`src/rtl/robot_ctrl_pkg.sv`:
```
// Shared types for the motor sequencer: sequencer state encoding and command codes.
// The decode helpers keep the command priority (brake beats drive) in one place.
package robot_ctrl_pkg;

    typedef enum logic [1:0] {
        ST_IDLE  = 2'b00,
        ST_DRIVE = 2'b01,
        ST_BRAKE = 2'b10,
        ST_DEAD  = 2'b11
    } motor_state_e;

    localparam logic [1:0] CMD_NONE  = 2'b00;
    localparam logic [1:0] CMD_DRIVE = 2'b01;
    localparam logic [1:0] CMD_BRAKE = 2'b10;

    function automatic logic [1:0] decode_cmd(input logic drive, input logic brake);
        logic [1:0] cmd;
        if (brake)
            cmd = CMD_BRAKE;
        else if (drive)
            cmd = CMD_DRIVE;
        else
            cmd = CMD_NONE;
        return cmd;
    endfunction

    function automatic motor_state_e cmd_target(input logic [1:0] cmd);
        motor_state_e st;
        case (cmd)
            CMD_DRIVE: st = ST_DRIVE;
            CMD_BRAKE: st = ST_BRAKE;
            default:   st = ST_IDLE;
        endcase
        return st;
    endfunction

endpackage

```
`src/rtl/motor_dwell_counter.sv`:
```
// Saturating 8-bit dwell counter; clear wins over enable.
module motor_dwell_counter (
    input  logic       clk,
    input  logic       reset,
    input  logic       clear,
    input  logic       enable,
    output logic [7:0] count
);

    always_ff @(posedge clk) begin
        if (reset || clear)
            count <= 8'd0;
        else if (enable && (count != 8'hFF))
            count <= count + 8'd1;
    end

endmodule

```
`src/rtl/robot_motor_sequencer.sv`:
```
// Motor drive/brake sequencer with dead-time, minimum on-time, estop and
// manual/auto ownership arbitration. Outputs are Moore-decoded and registered.
//
// state | meaning
// IDLE  | motor off, waiting for a command
// DRIVE | forward enable asserted
// BRAKE | brake enable asserted
// DEAD  | both outputs low between changeovers
module robot_motor_sequencer #(
    parameter int DEAD_CYCLES   = 4,
    parameter int MIN_ON_CYCLES = 8
) (
    input  logic       clk,
    input  logic       reset,
    input  logic       auto_drive,
    input  logic       auto_brake,
    input  logic       man_req,
    input  logic       man_drive,
    input  logic       man_brake,
    input  logic       estop,
    output logic       motor_fwd,
    output logic       motor_brk,
    output logic       man_gnt,
    output logic [1:0] state_o
);
    import robot_ctrl_pkg::*;

    localparam logic [7:0] DEAD_LAST   = 8'(DEAD_CYCLES - 1);
    localparam logic [7:0] MIN_ON_LAST = 8'(MIN_ON_CYCLES - 1);

    motor_state_e state;
    motor_state_e state_next;
    logic [7:0]   dwell;
    logic [1:0]   cmd;
    logic         last_dead;
    logic         eval_owner;
    logic         owner;
    logic         min_on_done;
    logic         dwell_clear;
    logic         dwell_enable;

    // Ownership is re-decided only in IDLE or on the final DEAD cycle, and the
    // command that cycle already follows the new owner.
    always_comb begin
        last_dead   = (state == ST_DEAD) && (dwell == DEAD_LAST);
        eval_owner  = (state == ST_IDLE) || last_dead;
        owner       = eval_owner ? man_req : man_gnt;
        min_on_done = (dwell >= MIN_ON_LAST);
        if (owner)
            cmd = man_req ? decode_cmd(man_drive, man_brake) : CMD_NONE;
        else
            cmd = decode_cmd(auto_drive, auto_brake);
    end

    always_comb begin
        state_next = state;
        case (state)
            ST_IDLE: begin
                if (estop)
                    state_next = ST_BRAKE;
                else
                    state_next = cmd_target(cmd);
            end
            ST_DRIVE: begin
                if (estop || ((cmd != CMD_DRIVE) && min_on_done))
                    state_next = ST_DEAD;
            end
            ST_BRAKE: begin
                if (!estop && (cmd != CMD_BRAKE) && min_on_done)
                    state_next = ST_DEAD;
            end
            ST_DEAD: begin
                if (last_dead)
                    state_next = estop ? ST_BRAKE : cmd_target(cmd);
            end
        endcase
    end

    assign dwell_clear  = (state_next != state);
    assign dwell_enable = (state_next != ST_IDLE);

    motor_dwell_counter u_dwell (
        .clk    (clk),
        .reset  (reset),
        .clear  (dwell_clear),
        .enable (dwell_enable),
        .count  (dwell)
    );

    always_ff @(posedge clk) begin
        if (reset) begin
            state     <= ST_IDLE;
            man_gnt   <= 1'b0;
            motor_fwd <= 1'b0;
            motor_brk <= 1'b0;
        end else begin
            state     <= state_next;
            if (eval_owner)
                man_gnt <= man_req;
            motor_fwd <= (state_next == ST_DRIVE);
            motor_brk <= (state_next == ST_BRAKE);
        end
    end

    assign state_o = state;

endmodule

```
`config.mk`:
```
export PLATFORM = ihp-sg13g2
export DESIGN_NAME = robot_motor_sequencer
export DESIGN_NICKNAME = d
export VERILOG_FILES = /design/src/rtl/robot_ctrl_pkg.sv /design/src/rtl/motor_dwell_counter.sv /design/src/rtl/robot_motor_sequencer.sv
export SDC_FILE = /design/constraint.sdc
export NUM_CORES = 1
export LEC_CHECK = 0
export ABC_AREA = 1
export ABC_CLOCK_PERIOD_IN_PS = 1550
export BUFFER_PORTS_ARGS = -buffer_cell sg13g2_buf_2
export CORE_AREA = 20 20 83 86
export CTS_CLUSTER_DIAMETER = 200
export DETAILED_ROUTE_END_ITERATION = 6
export DIE_AREA = 0 0 103 106
export PLACE_DENSITY_LB_ADDON = 0.2
export SLEW_MARGIN = 10
export SYNTH_ARGS = -nofsm -noshare
export SYNTH_HDL_FRONTEND = slang
export SYNTH_HIERARCHICAL = 1
export SYNTH_SLANG_ARGS = --single-unit
export TNS_END_PERCENT = 10
```
`constraint.sdc`:
```
create_clock -name clk -period 1.55 [get_ports clk]
set_input_delay 0.0775 -clock clk [delete_from_list [all_inputs] [get_ports clk]]
set_output_delay 0.0775 -clock clk [all_outputs]
set_load 0.05 [all_outputs]
```
`ihp-sg13g2_excerpts/config.mk`:
```
# From ihp-sg13g2/config.mk (excerpt)
# The design's config.mk overrides what is set with ?=.
export DONT_USE_CELLS += \
sg13g2_lgcp_1 \
sg13g2_sighold \
sg13g2_slgcp_1 \
sg13g2_dfrbp_2
export MIN_ROUTING_LAYER    ?= Metal2
export MAX_ROUTING_LAYER    ?= Metal5
```
`ihp-sg13g2_excerpts/tech.lef`:
```
# From ihp-sg13g2/lef/sg13g2_tech.lef (excerpt)
LAYER Metal1
  TYPE ROUTING ;
  DIRECTION HORIZONTAL ;
  PITCH 0.42 ;
  WIDTH 0.16 ;
END Metal1
LAYER Metal2
  TYPE ROUTING ;
  DIRECTION VERTICAL ;
  PITCH 0.48 ;
  WIDTH 0.20 ;
END Metal2
LAYER Metal3
  TYPE ROUTING ;
  DIRECTION HORIZONTAL ;
  PITCH 0.42 ;
  WIDTH 0.20 ;
END Metal3
LAYER Metal4
  TYPE ROUTING ;
  DIRECTION VERTICAL ;
  PITCH 0.48 ;
  WIDTH 0.20 ;
END Metal4
LAYER Metal5
  TYPE ROUTING ;
  DIRECTION HORIZONTAL ;
  PITCH 0.42 ;
  WIDTH 0.20 ;
END Metal5
# From ihp-sg13g2/lef/sg13g2_stdcell.lef (excerpt)
SITE CoreSite
  CLASS CORE ;
  SIZE 0.48 BY 3.78 ;
END CoreSite
```
`ihp-sg13g2_excerpts/setRC.tcl`:
```
# From ihp-sg13g2/setRC.tcl (excerpt)
# kohm/um and pF/um, for estimates until the routed wires are extracted.
set_layer_rc -layer Metal2 -resistance 2.53519E-03 -capacitance 1.69121E-04
set_layer_rc -layer Metal3 -resistance 1.54329E-03 -capacitance 1.82832E-04
set_layer_rc -layer Metal4 -resistance 6.31424E-04 -capacitance 1.66454E-04
set_layer_rc -layer Metal5 -resistance 6.84051E-04 -capacitance 8.57431E-05
set_wire_rc -signal -resistance 2.07259E-03 -capacitance 1.73072E-04
set_wire_rc -clock -resistance 2.48603E-03 -capacitance 1.44812E-04
```
`ihp-sg13g2_excerpts/cells.lib`:
```
/* Parts of the Liberty data used for synthesis and timing (excerpt, values as in the source). It
   holds, for a selection of cell families, the type with the most total area after synthesis of run
   1. It also covers part of the worst setup path after layout of run 1. Some of that path's arcs
   have their delay table, with only the index points near the path's slews and loads. Of an arc's
   conditions, only those that set its delay on the path are kept. Everything else is left out. */
/* ihp-sg13g2/lib/sg13g2_stdcell_typ_1p20V_25C.lib */
library (sg13g2_stdcell_typ_1p20V_25C) {
  delay_model : table_lookup;
  capacitive_load_unit (1,pf);
  leakage_power_unit : "1pW";
  time_unit : "1ns";
  voltage_unit : "1V";
  nom_temperature : 25;
  nom_voltage : 1.2;
  operating_conditions (sg13g2_stdcell_typ_1p20V_25C) {
    process : 1;
    temperature : 25;
    voltage : 1.2;
  }
  lu_table_template (TIMING_DELAY_7x7ds1) {
    variable_1 : input_net_transition;
    variable_2 : total_output_net_capacitance;
  }
  cell (sg13g2_a21oi_1) {
    area : 9.072;
    cell_leakage_power : 114.477;
    pin (Y) {
      direction : "output";
      function : "!((A1*A2)+B1)";
    }
    pin (A1) {
      direction : "input";
      capacitance : 0.00301392;
    }
    pin (A2) {
      direction : "input";
      capacitance : 0.00304949;
    }
    pin (B1) {
      direction : "input";
      capacitance : 0.00287829;
    }
  }
  cell (sg13g2_a21oi_2) {
    area : 14.5152;
    pin (Y) {
      direction : "output";
      function : "!((A1*A2)+B1)";
      timing () {
        related_pin : "B1";
        timing_sense : negative_unate;
        timing_type : combinational;
        when : "(A1 * !A2)";
        cell_fall (TIMING_DELAY_7x7ds1) {
          index_1 ("0.0186, 0.0966, 0.174");
          index_2 ("0.001, 0.0468, 0.078");
          values ( \
            "0.0200406, 0.0739098, 0.108519", \
            "0.0394624, 0.119988, 0.157618", \
            "0.0497939, 0.154382, 0.198627" \
          );
        }
      }
    }
    pin (A1) {
      direction : "input";
      capacitance : 0.00581304;
    }
    pin (A2) {
      direction : "input";
      capacitance : 0.00608028;
    }
    pin (B1) {
      direction : "input";
      capacitance : 0.00564011;
    }
  }
  cell (sg13g2_buf_2) {
    area : 9.072;
    pin (X) {
      direction : "output";
      function : "A";
      timing () {
        related_pin : "A";
        timing_sense : positive_unate;
        timing_type : combinational;
        cell_rise (TIMING_DELAY_7x7ds1) {
          index_1 ("0.0186, 0.0966");
          index_2 ("0.001, 0.0468");
          values ( \
            "0.0560683, 0.126202", \
            "0.0935084, 0.164723" \
          );
        }
      }
    }
    pin (A) {
      direction : "input";
      capacitance : 0.00261926;
    }
  }
  cell (sg13g2_dfrbpq_1) {
    area : 48.9888;
    cell_leakage_power : 510.516;
    pin (Q) {
      direction : "output";
      function : "IQ";
    }
    pin (CLK) {
      direction : "input";
      capacitance : 0.00276968;
    }
    pin (D) {
      direction : "input";
      capacitance : 0.00141962;
    }
    pin (RESET_B) {
      direction : "input";
      capacitance : 0.00508666;
    }
    ff (IQ,IQN) {
      clear : "RESET_B'";
      clocked_on : "CLK";
      next_state : "D";
    }
  }
  cell (sg13g2_dfrbpq_2) {
    area : 50.8032;
    pin (Q) {
      direction : "output";
      function : "IQ";
      timing () {
        related_pin : "CLK";
        timing_sense : non_unate;
        timing_type : rising_edge;
        cell_fall (TIMING_DELAY_7x7ds1) {
          index_1 ("0.0186, 0.0966");
          index_2 ("0.001, 0.0468");
          values ( \
            "0.166796, 0.229169", \
            "0.204373, 0.266674" \
          );
        }
      }
    }
    pin (CLK) {
      direction : "input";
      capacitance : 0.00277906;
    }
    pin (D) {
      direction : "input";
      capacitance : 0.00142328;
    }
    pin (RESET_B) {
      direction : "input";
      capacitance : 0.00513072;
    }
    ff (IQ,IQN) {
      clear : "RESET_B'";
      clocked_on : "CLK";
      next_state : "D";
    }
  }
  cell (sg13g2_inv_1) {
    area : 5.4432;
    cell_leakage_power : 63.0032;
    pin (Y) {
      direction : "output";
      function : "!(A)";
    }
    pin (A) {
      direction : "input";
      capacitance : 0.00286745;
    }
  }
  cell (sg13g2_nand2_1) {
    area : 7.2576;
    cell_leakage_power : 81.2456;
    pin (Y) {
      direction : "output";
      function : "!(A*B)";
    }
    pin (A) {
      direction : "input";
      capacitance : 0.00288593;
    }
    pin (B) {
      direction : "input";
      capacitance : 0.00297812;
    }
  }
  cell (sg13g2_nand2_2) {
    area : 10.8864;
    pin (Y) {
      direction : "output";
      function : "!(A*B)";
      timing () {
        related_pin : "A";
        timing_sense : negative_unate;
        timing_type : combinational;
        cell_fall (TIMING_DELAY_7x7ds1) {
          index_1 ("0.0186, 0.0966");
          index_2 ("0.001, 0.0468");
          values ( \
            "0.027759, 0.128487", \
            "0.0486642, 0.169885" \
          );
        }
      }
      timing () {
        related_pin : "B";
        timing_sense : negative_unate;
        timing_type : combinational;
        cell_rise (TIMING_DELAY_7x7ds1) {
          index_1 ("0.0186, 0.0966, 0.174");
          index_2 ("0.001, 0.0468");
          values ( \
            "0.0246127, 0.0903247", \
            "0.0487727, 0.133504", \
            "0.0611994, 0.168046" \
          );
        }
      }
    }
    pin (A) {
      direction : "input";
      capacitance : 0.00559162;
    }
    pin (B) {
      direction : "input";
      capacitance : 0.00571313;
    }
  }
  cell (sg13g2_nor2_2) {
    area : 10.8864;
    pin (Y) {
      direction : "output";
      function : "!(A+B)";
      timing () {
        related_pin : "A";
        timing_sense : negative_unate;
        timing_type : combinational;
        cell_rise (TIMING_DELAY_7x7ds1) {
          index_1 ("0.0186, 0.0966");
          index_2 ("0.001, 0.0234");
          values ( \
            "0.0393946, 0.106203", \
            "0.0627281, 0.136898" \
          );
        }
      }
    }
    pin (A) {
      direction : "input";
      capacitance : 0.00580332;
    }
    pin (B) {
      direction : "input";
      capacitance : 0.00560432;
    }
  }
  cell (sg13g2_o21ai_1) {
    area : 9.072;
    pin (Y) {
      direction : "output";
      function : "!((A1+A2)*B1)";
      timing () {
        related_pin : "B1";
        timing_sense : negative_unate;
        timing_type : combinational;
        when : "(!A1 * A2)";
        cell_fall (TIMING_DELAY_7x7ds1) {
          index_1 ("0.0186, 0.0966");
          index_2 ("0.001, 0.0234");
          values ( \
            "0.0305325, 0.125421", \
            "0.0513187, 0.164905" \
          );
        }
      }
    }
    pin (A1) {
      direction : "input";
      capacitance : 0.00337155;
    }
    pin (A2) {
      direction : "input";
      capacitance : 0.0033406;
    }
    pin (B1) {
      direction : "input";
      capacitance : 0.00320963;
    }
  }
}
```
======== Word-level counts from Yosys, hierarchy flattened ========
Index checks and enable logic that the tools add are counted.
storage, ports and cells
  logic and storage cells ................. 43
  input bits .............................. 8
  flip-flop bits (word level) ............. 13
  output and inout bits ................... 5
operators by class
  mux-type cells .......................... 13
  magnitude comparators ................... 1
  equal/unequal tests ..................... 12
  reductions and logical operators ........ 11
  add/sub/neg operators ................... 1
operator list
  kind                                                 number
  2-to-1 mux 2 bit                                     8
  adder 8 x 1 -> 8 bit, second input constant          1
  == test 2 bit, second input constant                 4
  == test 8 x 2 -> 1 bit, second input constant        1
  >= comparator 8 x 3 -> 1 bit, second input constant  1
  != test 8 bit, second input constant                 1
  one-hot mux 2 bit (4 select lines)                   1
  == test 2 x 1 -> 1 bit, second input constant        3
  logical AND 1 bit                                    5
  one-hot mux 2 bit (2 select lines)                   1
  logical OR 1 bit                                     3
  2-to-1 mux 1 bit                                     3
  logical NOT 2 bit                                    1
  != test 2 x 1 -> 1 bit, second input constant        1
  != test 2 bit                                        1
  != test 2 bit, second input constant                 1
  nonzero test 2 bit                                   1
  logical NOT 1 bit                                    1

======== Depth between registers and ports, before layout ========
Gate-level depths: netlist of run 1.
  word-level depth ........................ 12
  depth in mapped cells ................... 19

======== Hierarchy ========
The synthesis of run 1 kept the hierarchy.
by module, submodules not included
  module                 seq. area each (um^2)  area an instance (um^2)  instances  cells each
  robot_motor_sequencer  244.9                  829.2                    1          75
  motor_dwell_counter    391.9                  812.9                    1          58

======== Worst setup path after synthesis of run 1 ========
No wires, ideal clock.
  path type ............................... reg2reg
  from .................................... reg state[0], in the netlist state_o[0]
  to ...................................... reg u_dwell.count[1]
  setup slack ............................. -90 ps
  data required time ...................... 1430 ps
  stages on the path, launching flop included .. 20
  data arrival time ....................... 1519 ps
  setup time .............................. 120 ps
  period minus slack after synthesis ...... 1640 ps
  cells stage by stage .................... dfrbpq_1 nand2_2 inv_1 nand2_2 nor2_2 a21oi_2 nand2_2 nand2_1 nand2_1 nand3_1 nand2_1 nand2_1 nand2_1 inv_1 nand2_1 buf_1 nand2_2 nand2_1 nand2_1 nor2_1
between the ends
  word-level cells in the longest chain between the ends .. 12
  elaborated cells on any way between the ends .. 26
RTL lines
  item                                                        line                                                                                   RTL
  from (decl)                                                 robot_motor_sequencer.sv:31                                                            motor_state_e state;
  from (signal assigned)                                      robot_motor_sequencer.sv:97                                                            state <= state_next;
  == test 2 bit                                               robot_motor_sequencer.sv:45, robot_motor_sequencer.sv:57
  logical AND 1 bit                                           robot_motor_sequencer.sv:45                                                            last_dead = (state == ST_DEAD) && (dwell == DEAD_LAST);
  logical OR 1 bit                                            robot_motor_sequencer.sv:46                                                            eval_owner = (state == ST_IDLE) || last_dead;
  2-to-1 mux 1 bit                                            -
  2-to-1 mux 2 bit                                            robot_motor_sequencer.sv:49                                                            if (owner)
  == test 2 bit (tied with other cells)                       robot_ctrl_pkg.sv:29                                                                   case (cmd)
  one-hot mux 2 bit (2 select lines) (tied with other cells)  robot_ctrl_pkg.sv:29
  2-to-1 mux 2 bit (tied with other cells)                    robot_motor_sequencer.sv:59                                                            if (estop)
  2-to-1 mux 2 bit, on equally long branches                  robot_motor_sequencer.sv:73, robot_motor_sequencer.sv:65, robot_motor_sequencer.sv:69
  one-hot mux 2 bit (4 select lines) *                        robot_motor_sequencer.sv:57                                                            case (state)
  nonzero test 2 bit *                                        robot_motor_sequencer.sv:80                                                            assign dwell_enable = (state_next != ST_IDLE);
  net dwell_enable                                            robot_motor_sequencer.sv:40                                                            logic dwell_enable;
  logical AND 1 bit *                                         motor_dwell_counter.sv:13                                                              else if (enable && (count != 8'hFF))
  to (signal assigned)                                        motor_dwell_counter.sv:14                                                              count <= count + 8'd1;
  to (decl)                                                   motor_dwell_counter.sv:7                                                               output logic [7:0] count
Mark *: on every way through the listed nets, which the timed path passes. The rest lies on a longest branch.
A chain may end at the register's enable or synchronous reset.

======== Worst setup path after layout of run 1 ========
  from .................................... reg u_dwell.count[2]
  to ...................................... reg u_dwell.count[6]
between the ends
  word-level cells in the longest chain between the ends .. 12
  elaborated cells on any way between the ends .. 26
RTL lines
  item                                                        line                                                                                   RTL
  == test 8 x 2 -> 1 bit                                      robot_motor_sequencer.sv:45
  logical AND 1 bit                                           robot_motor_sequencer.sv:45
  logical OR 1 bit                                            robot_motor_sequencer.sv:46
  2-to-1 mux 1 bit                                            -
  2-to-1 mux 2 bit                                            robot_motor_sequencer.sv:49
  == test 2 bit (tied with other cells)                       robot_ctrl_pkg.sv:29
  one-hot mux 2 bit (2 select lines) (tied with other cells)  robot_ctrl_pkg.sv:29
  2-to-1 mux 2 bit (tied with other cells)                    robot_motor_sequencer.sv:59
  2-to-1 mux 2 bit, on equally long branches                  robot_motor_sequencer.sv:73, robot_motor_sequencer.sv:65, robot_motor_sequencer.sv:69
  one-hot mux 2 bit (4 select lines) *                        robot_motor_sequencer.sv:57
  != test 2 bit *                                             robot_motor_sequencer.sv:79                                                            assign dwell_clear = (state_next != state);
  net dwell_clear                                             robot_motor_sequencer.sv:39                                                            logic dwell_clear;
  logical OR 1 bit *                                          motor_dwell_counter.sv:11                                                              if (reset || clear)
Marks and branches as above.

======== The excerpt's cells in the synthesized netlist of run 1 ========
cells by type
  cell              number  area of all instances (um^2)
  dfrbpq_1          13      636.9
  nand2_1           32      232.2
  inv_1             20      108.9
  nand2_2           9       98.0
  a21oi_1           9       81.6
  nor2_2            4       43.5
  o21ai_1           4       36.3
  a21oi_2           2       29.0
  other types (13)  40      375.6
  all cells         133     1642.0

======== Worst setup path after layout of run 1, arc by arc ========
Extracted parasitics: loads include the wires, and delays are computed at the effective capacitance, not at the whole load.
launch
  path type ............................... reg2reg
  clock arrival at the launching flip-flop .. 0.1794 ns
arc by arc
  cell      arc     edge in and out  input wire delay (ns)  input transition (ns)  load (pF)  cell delay (ns)
  dfrbpq_2  CLK->Q  rise->fall       0.0000                 0.0820                 0.0137     0.2145
  buf_1     A->X    fall->fall       0.0002                 0.0341                 0.0069     0.0737
  nor2_2    A->Y    fall->rise       0.0001                 0.0308                 0.0073     0.0622
  nand2_2   A->Y    rise->fall       0.0000                 0.0506                 0.0064     0.0491
  nor2_2    A->Y    fall->rise       0.0000                 0.0363                 0.0117     0.0774
  a21oi_2   B1->Y   rise->fall       0.0002                 0.0736                 0.0104     0.0486
  nand2_2   A->Y    fall->rise       0.0001                 0.0536                 0.0167     0.0552
  nand3_1   B->Y    rise->fall       0.0002                 0.0505                 0.0088     0.1124
  nand2_1   A->Y    fall->rise       0.0001                 0.0966                 0.0050     0.0588
  o21ai_1   B1->Y   rise->fall       0.0000                 0.0446                 0.0082     0.0699
  buf_2     A->X    fall->fall       0.0001                 0.0695                 0.0090     0.0956
  nand2_1   B->Y    fall->rise       0.0001                 0.0280                 0.0099     0.0558
  nand2_2   A->Y    rise->fall       0.0001                 0.0594                 0.0091     0.0584
  nand2_2   B->Y    fall->rise       0.0001                 0.0477                 0.0075     0.0439
  nand2_2   A->Y    rise->fall       0.0001                 0.0365                 0.0073     0.0471
  nor2_2    A->Y    fall->rise       0.0001                 0.0362                 0.0133     0.0821
  buf_2     A->X    rise->rise       0.0002                 0.0722                 0.0131     0.1005
  o21ai_1   B1->Y   rise->fall       0.0001                 0.0390                 0.0043     0.0507
  nor2b_1   A->Y    fall->rise       0.0000                 0.0473                 0.0020     0.0500
end of the path
  data arrival time ....................... 1.5868 ns
  data required time ...................... 1.6062 ns
  setup slack ............................. 0.0193 ns

==> reports/results.md, run 1 <==
| Parameter | This run |
|---|---|
| Synthesized netlist cell count | 133 |
| Critical Path Source Type | flop |
| DIE AREA | 10,900 um^2 |
| Number of standard-cell rows in the floorplan | 16 |
| Critical path capture point type | flop |
| Final Routed Wirelength | 3130 um |
| Cts bufs inserted | 3 |
| Final non-filler cell area | 2150 um^2 |
| Post-synth top area cell | sg13g2_dfrbpq_1 |
| Ant diodes | 0 |
| Number of tap cells added at floorplan | 0 |
| CTS tree | done |
| Clock root buffer master | sg13g2_buf_2 |
| Initial drt markers | 63 |
| Number of distinct library cells after synthesis | 21 |
| PwrDens | 387 nW/um^2 |
| RSZ-0062 raised after global routing | true |
| Final Skew | 0.0109 ns |
| Growth of design area from synthesis to finish | 30.8% |
| Top cells by area, synth | sg13g2_dfrbpq_1 39%, sg13g2_nand2_1 14%, sg13g2_nand3_1 7.7%, sg13g2_inv_1 6.6%, sg13g2_nand2_2 6.0% |
| Setup violators final | 0 |
| Die X-Extent | 103 um |
| Sum of negative setup slack | 0 ns |
| Floorplan core area | 3770 um^2 |
| Weighted congestion at the end of routability-driven global placement | 0.529 |
| Die height | 106 um |
| Clock insertion delay at the later pin of the skew report | 0.18 ns |
| Clock Sink Count | 13 |
| Initial standard-cell utilization of the core | 43.5% |
| Maximum fanout along the worst path | 4 |
| End-of-flow core utilization | 56.9% |
| Maximum clock rate | 653 MHz |
| Final clock period utilization by the worst path | 98.8% |
| Sequential-to-total area share from yosys stat | 38.8% |
| Run status | completed |
| Number of nets with antenna violations after routing | 0 |
| Highest metal used | Metal4 |
| Count of warnings emitted by yosys | 4 |
| Layout cell share with drive strength beyond 1 | 34.6% |
| Min-delay worst type | input pin to flop |
| Detailed-route DRC error count | 0 |
| Hold Fails Final Rpt | 0 |
| Total Routing Usage GR | 4.07% |
| Total of flip-flops plus latches after synthesis | 13 |
| Maximum root-to-sink buffer count | 2 |
| Final-stage net count | 194 |
| Clock slew at reported path FFs | 0.08 ns |
| Ports | 13 |
| Static power due to leakage | 106 nW |
| Wire length of the first global-routing pass | 5050 um |
| Start-to-end type of the worst setup path | flop to flop |
| Final critical delay including setup and external delays | 1.53 ns |
| Post-synthesis cell area | 1640 um^2 |
| Crit path DAT | 1.59 ns |
| H-tree levels | 1 |
| Antenna violations before repair | 0 |
| Detailed Routing Iterations Pass 1 | 4 |
| Max transition margin | 94.1% |
| Transition time at the pin with the least slew margin | 0.147 ns |
| Largest voltage drop on the vdd net | 6.02 mV |
| Placed wire-length estimate after detailed placement | 2390 um |
| Max Cap Viol | 0 |
| Critical path required time | 1.61 ns |
| Via count of the first global-routing pass | 918 |
| Metal2 layer wirelength in the final routing | 1780 um |
| Metal4 WL post-DR | 73 um |
| Routed wl Metal3 | 1270 um |
| Post-synth top area share | 38.8% |
| Post-DP Area | 2000 um^2 |
| Vias per std cell | 5.06 |
| Number of buffers added on ports | 12 |
| Mean cell area of the mapped netlist | 12.3 um^2 |
| Hold bufs inserted after CTS | 0 |
| Mean routed wirelength per cell | 16.9 um |
| Largest net degree at the start of global routing | 8 |
| Global route total overflow | 0 |
| Number of max-slew violations in the final report | 0 |
| Number of vias after detailed routing | 937 |
| Number of max-fanout violations in the final report | 0 |
==> stage by stage <==
step | cells | hold WS, ns | setup WS (ns) | power (mW)
floorplan | 144 | 0.130 | 0.0268 | 0.629
global placement | 177 | 0.222 | 0.0432 | 0.692
detailed placement | 177 | 0.224 | 0.000924 | 0.695
CTS | 181 | 0.0251 | 0.0166 | 0.805
global route | 185 | 0.0180 | -0.114 | 0.873
finish | 185 | 0.0310 | 0.0193 | 0.831
==> report_power, final <==
part | internal (mW) | switching (mW) | total, mW
clock | 0.0410 | 0.0705 | 0.112
sequential | 0.483 | 0.00853 | 0.491
combinational | 0.0858 | 0.143 | 0.229
==> cells by family (layout without fill, tap and decap cells) <==
kind of cell    count (synthesis)  count (layout)  share of synthesized area [%]
simple gates                   76              76                           40.3
buf+inv                        24              65                           8.40
compound gates                 15              15                           8.95
flops                          13              13                           38.8
xor+xnor                        3               3                           2.65
other cells                     2              13                          0.884
==> what timing repair did <==
item,CTS,global route
cloned,0,0
setup endpoints to repair,7,8
gates resized for setup,3,22
pin swaps,0,12
setup buffers,0,4
==> sequential cells by signal, indices dropped and copies added, names as in the netlist <==
register and flops:
man_gnt 1, motor_brk 1, motor_fwd 1, state_o 2, u_dwell/count 8
==> final timing paths <==
| check | endpoint | slack (ns) | start | depth (start not counted) |
|---|---|---|---|---|
| setup reg to reg | u_dwell/count[6]$_SDFFE_PP0P_ | 0.02 | u_dwell/count[2]$_SDFFE_PP0P_ | 18 |
| setup / recovery | u_dwell/count[6]$_SDFFE_PP0P_ | 0.02 | u_dwell/count[2]$_SDFFE_PP0P_ | 18 |
| hold / removal | man_gnt$_SDFF_PP0_ | 0.03 | reset | 2 |
| hold reg to reg | man_gnt$_SDFF_PP0_ | 0.36 | man_gnt$_SDFF_PP0_ | 2 |
==> cells in the mapped netlist <==
cell type,n
sg13g2_nand3b_1,1
sg13g2_a21oi_2,2
sg13g2_nor2_1,7
sg13g2_nand3_1,14
sg13g2_nand4_1,1
sg13g2_dfrbpq_1,13
sg13g2_nor2b_1,2
sg13g2_tiehi,2
sg13g2_nor3_2,1
sg13g2_nand2_1,32
sg13g2_nor3_1,2
sg13g2_buf_1,1
sg13g2_nor2_2,4
sg13g2_nor2b_2,2
sg13g2_a21oi_1,9
sg13g2_inv_2,3
sg13g2_xnor2_1,3
sg13g2_nand2b_1,1
sg13g2_o21ai_1,4
sg13g2_inv_1,20
sg13g2_nand2_2,9
==> final cells by class <==
cell class	instances	area [um^2]
clock buffer	3	27.2
clock inverter	1	5.44
fill	243	1630
inverter	23	134
multi-input combinational	94	909
sequential	13	651
tie	13	94.3
timing repair buffer	38	327
==> cell usage in the layout, fill, tap and decap left out, drive strengths merged <==
cell type	Yosys	routed
nand3	14	14
nand2	41	41
nor3	3	3
nor2	11	11
dfrbpq	13	13
buf	1	41
a21oi	11	11
nand2b	1	1
o21ai	4	4
xnor2	3	3
inv	23	24
nor2b	4	4
nand4	1	1
nand3b	1	1
tiehi	2	13
==> worst max-delay path, stage by stage (launching register included) <==
cell and delay (ns):
sg13g2_dfrbpq_2 0.21, sg13g2_buf_1 0.07, sg13g2_nor2_2 0.06, sg13g2_nand2_2 0.05
sg13g2_nor2_2 0.08, sg13g2_a21oi_2 0.05, sg13g2_nand2_2 0.06, sg13g2_nand3_1 0.11
sg13g2_nand2_1 0.06, sg13g2_o21ai_1 0.07, sg13g2_buf_2 0.10, sg13g2_nand2_1 0.06
sg13g2_nand2_2 0.06, sg13g2_nand2_2 0.04, sg13g2_nand2_2 0.05, sg13g2_nor2_2 0.08
sg13g2_buf_2 0.10, sg13g2_o21ai_1 0.05, sg13g2_nor2b_1 0.05
==> layer usage <==
layer   up-vias  global-route usage (%)
Metal5        -                       0
Metal3       16                    5.89
Metal2      407                    11.2
Metal1      514                       -
Metal4        0                       0
(Power assumes the default switching activity.)
==> run 2, diff against run 1 <==
PLACE_DENSITY = 0.64   (was not set)
PLACE_DENSITY_LB_ADDON = not set   (was 0.2)
==> run 2 against run 1 <==
  * Non-clock buffer count fell by 3
  * Global-route usage is 0.067 points lower
  * First-iteration DRC count decreased by 1.6%
  * Flip-flop and latch count stayed put
  * Design area shrank 3.4%
  * Via count is 1.6% lower
  * Count of clock-buffer cells in the layout unchanged
  * Hold slack improved by 0.0075 ns
  * Core utilization decreased by 1.9 points
  * Die area did not move
  * Total power shrank 2.4%
  * Routed wire length down 2.1%
  * Critical path type unchanged
==> reports/results.md, run 2 (synthesis results as in run 1) <==
| Parameter | This run | Change |
|---|---|---|
| RSZ-0062 raised after global routing | true | unchanged |
| Largest net degree at the start of global routing | 8 | unchanged |
| Ant diodes | 0 | unchanged |
| Layout cell share with drive strength beyond 1 | 30.2% | was 34.6% |
| Floorplan core area | 3770 um^2 | unchanged |
| Hold Worst Slack | 0.0385 ns | was 0.0310 ns |
| Weighted congestion at the end of routability-driven global placement | 0.527 | was 0.529 |
| Largest voltage drop on the vdd net | 5.19 mV | was 6.02 mV |
| Largest incremental delay on the critical path | 0.21 ns | about the same |
| Start-to-end type of the worst setup path | flop to flop | unchanged |
| Switching part of the total power | 26.4% | was 26.7% |
| Wire length of the first global-routing pass | 4910 um | was 5050 um |
| Antenna violations before repair | 0 | unchanged |
| Initial drt markers | 62 | was 63 |
| Combinational cell fraction of total power | 25.6% | was 27.5% |
| H-tree levels | 1 | unchanged |
| Die height | 106 um | unchanged |
| Ports | 13 | unchanged |
| Max reg flops | 8 | unchanged |
| DIE AREA | 10,900 um^2 | unchanged |
| Initial standard-cell utilization of the core | 43.5% | unchanged |
| Final clock period utilization by the worst path | 99.6% | was 98.8% |
| Clock network fraction of total power | 13.7% | was 13.4% |
| Most common cell after layout, fill and taps aside | sg13g2_nand2_1 | unchanged |
| Metal4 WL post-DR | 154 um | was 73 um |
| Number of tap cells added at floorplan | 0 | unchanged |
| Hold bufs inserted after CTS | 0 | unchanged |
| Maximum root-to-sink buffer count | 2 | unchanged |
| P_sw | 0.214 mW | was 0.222 mW |
| Final Instance Count excl. Fillers | 182 | was 185 |
| Transition time at the pin with the least slew margin | 0.259 ns | was 0.147 ns |
| Maximum fanout along the worst path | 4 | unchanged |
| Max transition margin | 89.7% | was 94.1% |
| Number of max-fanout violations in the final report | 0 | unchanged |
| Vias per std cell | 5.07 | was 5.06 |
| Hold Fails Final Rpt | 0 | unchanged |
| Final Skew | 0.00965 ns | was 0.0109 ns |
| Final-stage net count | 191 | was 194 |
| Final worst slack | 0.00646 ns | was 0.0193 ns |
| Clock insertion delay at the later pin of the skew report | 0.18 ns | about the same |
| Growth of design area from synthesis to finish | 26.4% | was 30.8% |
| Clock Sink Count | 13 | unchanged |
| Max Cap Viol | 0 | unchanged |
| CTS tree | done | unchanged |
| Mean routed wirelength per cell | 16.8 um | was 16.9 um |
| Pre-CTS setup slack | -0.0102 ns | was 0.000924 ns |
| Maximum clock rate | 648 MHz | was 653 MHz |
| Gate family responsible for the most delay along the worst path | simple AND/OR/NAND/NOR gates | unchanged |
| Register with the highest flop count | u_dwell/count | unchanged |
| Number of buffers added on ports | 12 | unchanged |
| Min-delay worst type | input pin to flop | unchanged |
| Register-to-register setup slack | 0.006 ns | was 0.02 ns |
| Clock root buffer master | sg13g2_buf_2 | unchanged |
| Number of vias after detailed routing | 922 | was 937 |
| Cell internal power dissipation | 0.597 mW | was 0.609 mW |
| Run status | completed | unchanged |
| Metal2 layer wirelength in the final routing | 1700 um | was 1780 um |
| Die X-Extent | 103 um | unchanged |
| Global route total overflow | 0 | unchanged |
| Sequential share of power | 60.7% | was 59.1% |
| PwrDens | 391 nW/um^2 | was 387 nW/um^2 |
| Via count of the first global-routing pass | 866 | was 918 |
| Critical Path Source Type | flop | unchanged |
| Final critical delay including setup and external delays | 1.54 ns | was 1.53 ns |
| Total Routing Usage GR | 4.01% | was 4.07% |
| Cts bufs inserted | 3 | unchanged |
| Final Routed Wirelength | 3060 um | was 3130 um |
| Number of standard-cell rows in the floorplan | 16 | unchanged |
| Detailed-route DRC error count | 0 | unchanged |
| Routed wl Metal3 | 1200 um | was 1270 um |
| Most used cells in the layout excluding fill and tap cells | 27 x sg13g2_nand2_1, 20 x sg13g2_inv_1, 19 x sg13g2_buf_2, 19 x sg13g2_buf_1 | was 27 x sg13g2_nand2_1, 21 x sg13g2_buf_1, 19 x sg13g2_inv_1 |
| Number of nets with antenna violations after routing | 0 | unchanged |
| Static power due to leakage | 112 nW | was 106 nW |
| Total chip power | 0.812 mW | was 0.831 mW |
| Critical Path, Cell by Cell | nor2_2 > nor2b_2 > nand2_2 > o21ai_1 > nand2_2 > nand2_2 > nand2_2 > nand3_1 > nand2_1 > buf_1 > nand2_1 > nand2_1 > nand2_2 > nand2_2 > nor2_2 > buf_2 > o21ai_1 > nor2b_1 | was buf_1 > nor2_2 > nand2_2 > nor2_2 > a21oi_2 > nand2_2 > nand3_1 > nand2_1 > o21ai_1 > buf_2 > nand2_1 > nand2_2 > nand2_2 > nand2_2 > nor2_2 > buf_2 > o21ai_1 > nor2b_1 |
| Worst-path cell with the longest stage delay | sg13g2_dfrbpq_2 | unchanged |
| Placed wire-length estimate after detailed placement | 2470 um | was 2390 um |
| Critical path capture point type | flop | unchanged |
| Detailed Routing Iterations Pass 1 | 4 | unchanged |
| Total buffers and inverters traversed by the critical path | 2 | was 3 |
| Number of max-slew violations in the final report | 0 | unchanged |
| Clock slew at reported path FFs | 0.08 ns | about the same |
| Instance count after placement with tap cells included | 172 | was 177 |
| Crit path DAT | 1.60 ns | was 1.59 ns |
| Critical path required time | 1.60 ns | was 1.61 ns |
| Setup violators final | 0 | unchanged |
| Most numerous cell on the critical path | sg13g2_nand2_2 | unchanged |
## run 2: cell count changes in the layout (fill, tap and decap cells not counted), moves of 2 or more
cell             delta
sg13g2_a21oi_1      +5
sg13g2_a21oi_2      -5
sg13g2_buf_1        -2
sg13g2_dfrbpq_1     +2
sg13g2_dfrbpq_2     -2
## run 2: per-stage QoR
| stage | setup TNS [ns] | instance area, um^2 | util (%) |
|---|---|---|---|
| finish | 0 | 2080 | 55.0 |
| global route | -0.791 | 2080 | 55.0 |
| CTS | 0 | 1990 | 52.8 |
| detailed placement | -0.0102 | 1950 | 51.7 |
| global placement | 0 | 1950 | 51.7 |
| floorplan | 0 | 1730 | - |
## run 2: repair_timing
action | in CTS | in global routing
gates resized for setup | 5 | 12
setup buffers | 0 | 6
pin swaps | 0 | 11
setup endpoints to repair | 5 | 8
## run 2: power by group through the flow
| stage | combinational [mW] | sequential, mW | clock, mW |
|---|---|---|---|
| 2_1_floorplan | 0.0976 | 0.531 | 0 |
| 3_5_place_dp | 0.186 | 0.502 | 0 |
| 6_report | 0.208 | 0.493 | 0.111 |
| 5_1_grt | 0.230 | 0.493 | 0.130 |
| 3_3_place_gp | 0.183 | 0.500 | 0 |
| 4_1_cts | 0.190 | 0.492 | 0.119 |
## run 2: layout make-up
class | count | area (um^2)
Clock inverter | 1 | 5.44
Tie cell | 13 | 94.3
Timing Repair Buffer | 35 | 283
Clock buffer | 3 | 27.2
Sequential cell | 13 | 648
Fill cell | 231 | 1700
Multi-Input combinational cell | 94 | 885
Inverter | 23 | 132
## run 2: worst reg2reg max path, stage by stage (launching register included)
cell and delay, ns:
sg13g2_dfrbpq_2 0.21, sg13g2_nor2_2 0.06, sg13g2_nor2b_2 0.13, sg13g2_nand2_2 0.07, sg13g2_o21ai_1 0.05, sg13g2_nand2_2 0.11, sg13g2_nand2_2 0.05, sg13g2_nand2_2 0.04
sg13g2_nand3_1 0.05, sg13g2_nand2_1 0.08, sg13g2_buf_1 0.09, sg13g2_nand2_1 0.03, sg13g2_nand2_1 0.06, sg13g2_nand2_2 0.05, sg13g2_nand2_2 0.05, sg13g2_nor2_2 0.08
sg13g2_buf_2 0.10, sg13g2_o21ai_1 0.05, sg13g2_nor2b_1 0.05
## run 2: metal layers
metal | GRT usage, % | up-vias | share of wire (%)
Metal1 | - | 510 | -
Metal2 | 10.9 | 391 | 56
Metal3 | 5.66 | 21 | 39
Metal4 | 0.276 | 0 | 5.0
Metal5 | 0 | - | 0
## run 2: path summary, 6_finish.rpt
check                                 from                             to  cells after the start
max          u_dwell/count[4]$_SDFFE_PP0P_  u_dwell/count[6]$_SDFFE_PP0P_                     18
min                                  reset             man_gnt$_SDFF_PP0_                      2
max reg2reg  u_dwell/count[4]$_SDFFE_PP0P_  u_dwell/count[6]$_SDFFE_PP0P_                     18
min reg2reg  u_dwell/count[5]$_SDFFE_PP0P_  u_dwell/count[5]$_SDFFE_PP0P_                      3
==> run 3, diff against run 2 <==
RECOVER_POWER = 100   (was not set)
==> run 3 against run 2 <==
  * Setup slack improved by 0.0022 ns
  * Highest routed layer unchanged
  * Sequential power about the same
  * Total power barely moved
  * Global-route usage stayed put
  * Combinational power hardly changed
  * Clock power hardly changed
  * Critical path type unchanged
  * Core utilization decreased by 0.096 points
==> reports/results.md, run 3 (synthesis results as in run 1) <==
| Parameter | This run | Change |
|---|---|---|
| Sequential cell area | 648 um^2 | unchanged |
| Routed wl Metal3 | 1200 um | about the same |
| Final critical delay including setup and external delays | 1.54 ns | about the same |
| Final non-filler cell area | 2070 um^2 | was 2080 um^2 |
| Die X-Extent | 103 um | unchanged |
| Hold bufs inserted after CTS | 0 | unchanged |
| Layout cell share with drive strength beyond 1 | 29.1% | was 30.2% |
| Max reg flops | 8 | unchanged |
| Detailed Routing Iterations Pass 1 | 4 | unchanged |
| Clock slew at reported path FFs | 0.08 ns | about the same |
| Final Routed Wirelength | 3060 um | about the same |
| Critical Path Source Type | flop | unchanged |
| Hold Fails Final Rpt | 0 | unchanged |
| Maximum clock rate | 649 MHz | was 648 MHz |
| Floorplan core area | 3770 um^2 | unchanged |
| RSZ-0062 raised after global routing | true | unchanged |
| Final worst slack | 0.00863 ns | was 0.00646 ns |
| Number of standard-cell rows in the floorplan | 16 | unchanged |
| Clock insertion delay at the later pin of the skew report | 0.18 ns | about the same |
| Cts bufs inserted | 3 | unchanged |
| Number of buffers added on ports | 12 | unchanged |
| Vias per std cell | 5.03 | was 5.07 |
| Number of tap cells added at floorplan | 0 | unchanged |
| Final Instance Count excl. Fillers | 182 | unchanged |
| Max Cap Viol | 0 | unchanged |
| Largest voltage drop on the vdd net | 5.19 mV | about the same |
| Run status | completed | unchanged |
| Detailed-route DRC error count | 0 | unchanged |
| Transition time at the pin with the least slew margin | 0.259 ns | unchanged |
| Largest net degree at the start of global routing | 8 | unchanged |
| Instance count after placement with tap cells included | 172 | unchanged |
| Initial drt markers | 61 | was 62 |
| Total Routing Usage GR | 4.01% | unchanged |
| Maximum fanout along the worst path | 4 | unchanged |
| Critical path capture point type | flop | unchanged |
| Ant diodes | 0 | unchanged |
| Post-DP Area | 1950 um^2 | unchanged |
| Register with the highest flop count | u_dwell/count | unchanged |
| Clock Sink Count | 13 | unchanged |
| Growth of design area from synthesis to finish | 26.2% | was 26.4% |
| Static power due to leakage | 113 nW | was 112 nW |
| Global route total overflow | 0 | unchanged |
| Die height | 106 um | unchanged |
| Final-stage net count | 191 | unchanged |
| Number of nets with antenna violations after routing | 0 | unchanged |
| Wire length of the first global-routing pass | 4910 um | unchanged |
| Register-to-register setup slack | 0.009 ns | was 0.006 ns |
| Most used cells in the layout excluding fill and tap cells | 27 x sg13g2_nand2_1, 21 x sg13g2_buf_1, 20 x sg13g2_inv_1 | was 27 x sg13g2_nand2_1, 20 x sg13g2_inv_1, 19 x sg13g2_buf_2, 19 x sg13g2_buf_1 |
| Number of vias after detailed routing | 915 | was 922 |
| Min-delay worst type | input pin to flop | unchanged |
| Metal2 layer wirelength in the final routing | 1760 um | was 1700 um |
| Max transition margin | 89.7% | unchanged |
| Ports | 13 | unchanged |
| Number of max-fanout violations in the final report | 0 | unchanged |
| PwrDens | 392 nW/um^2 | was 391 nW/um^2 |
| Clock root buffer master | sg13g2_buf_2 | unchanged |
| Via count of the first global-routing pass | 866 | unchanged |
| CTS tree | done | unchanged |
| Most common cell after layout, fill and taps aside | sg13g2_nand2_1 | unchanged |
| Area used by multi-input combinational logic | 885 um^2 | unchanged |
| H-tree levels | 1 | unchanged |
| Antenna violations before repair | 0 | unchanged |
| Start-to-end type of the worst setup path | flop to flop | unchanged |
| Metal4 WL post-DR | 95 um | was 154 um |
| DIE AREA | 10,900 um^2 | unchanged |
| Number of max-slew violations in the final report | 0 | unchanged |
| Pre-CTS setup slack | -0.0102 ns | unchanged |
| End-of-flow core utilization | 54.9% | was 55.0% |
| Mean routed wirelength per cell | 16.8 um | about the same |
| Crit path DAT | 1.60 ns | about the same |
| Initial standard-cell utilization of the core | 43.5% | unchanged |
| Number of filler instances in the final layout | 230 | was 231 |
| Final clock period utilization by the worst path | 99.4% | was 99.6% |
| Weighted congestion at the end of routability-driven global placement | 0.527 | unchanged |
| Sum of negative setup slack | 0 ns | unchanged |
| Critical path required time | 1.61 ns | was 1.60 ns |
| Setup violators final | 0 | unchanged |
| Maximum root-to-sink buffer count | 2 | unchanged |
| Placed wire-length estimate after detailed placement | 2470 um | unchanged |
| Final Skew | 0.00960 ns | was 0.00965 ns |
[run 3: final timing paths]
check                                              startpoint                            end  cells after the start
worst max-delay path            u_dwell/count[4]$_SDFFE_PP0P_  u_dwell/count[6]$_SDFFE_PP0P_                     18
worst min-delay path                                    reset             man_gnt$_SDFF_PP0_                      2
worst max register to register  u_dwell/count[4]$_SDFFE_PP0P_  u_dwell/count[6]$_SDFFE_PP0P_                     18
worst min register to register  u_dwell/count[5]$_SDFFE_PP0P_  u_dwell/count[5]$_SDFFE_PP0P_                      3
[run 3: final cells by class]
type | count | area share [%]
Timing Repair Buffer | 35 | 13.5
Clock buffer | 3 | 1.31
Tie cell | 13 | 4.55
Clock inverter | 1 | 0.263
Sequential cell | 13 | 31.3
Inverter | 23 | 6.39
Multi-Input combinational cell | 94 | 42.7
[run 3: where the power goes]
group,internal (mW),switching [mW]
combinational,0.0727,0.134
clock,0.0410,0.0706
sequential,0.482,0.0106
[run 3: critical path: stages, from the launching register on]
cell and delay (ns):
sg13g2_dfrbpq_2 0.21, sg13g2_nor2_2 0.06, sg13g2_nor2b_2 0.13, sg13g2_nand2_2 0.07
sg13g2_o21ai_1 0.05, sg13g2_nand2_2 0.11, sg13g2_nand2_2 0.05, sg13g2_nand2_2 0.04
sg13g2_nand3_1 0.05, sg13g2_nand2_1 0.08, sg13g2_buf_1 0.09, sg13g2_nand2_1 0.03
sg13g2_nand2_1 0.06, sg13g2_nand2_2 0.05, sg13g2_nand2_2 0.05, sg13g2_nor2_2 0.08
sg13g2_buf_2 0.10, sg13g2_o21ai_1 0.05, sg13g2_nor2b_1 0.05
[run 3: repair_timing]
item,CTS,global route
gates resized for setup,5,12
setup buffers,0,6
pin swaps,0,11
endpoints found under the setup margin,5,8
hold endpoints to repair,0,0
cloned,0,0
[run 3: per-layer routing]
| metal | share of wire, % | global-route usage (%) | vias up |
|---|---|---|---|
| Metal5 | 0 | 0 | - |
| Metal4 | 3.1 | 0.276 | 0 |
| Metal3 | 39 | 5.66 | 15 |
| Metal2 | 58 | 10.9 | 390 |
| Metal1 | - | - | 510 |
[run 3: metrics by stage]
stage / total power [mW] / hold WS (ns)
floorplan: 0.629 / 0.130
global placement: 0.684 / 0.227
detailed placement: 0.688 / 0.226
CTS: 0.801 / 0.0260
global route: 0.852 / 0.0164
finish: 0.811 / 0.0363
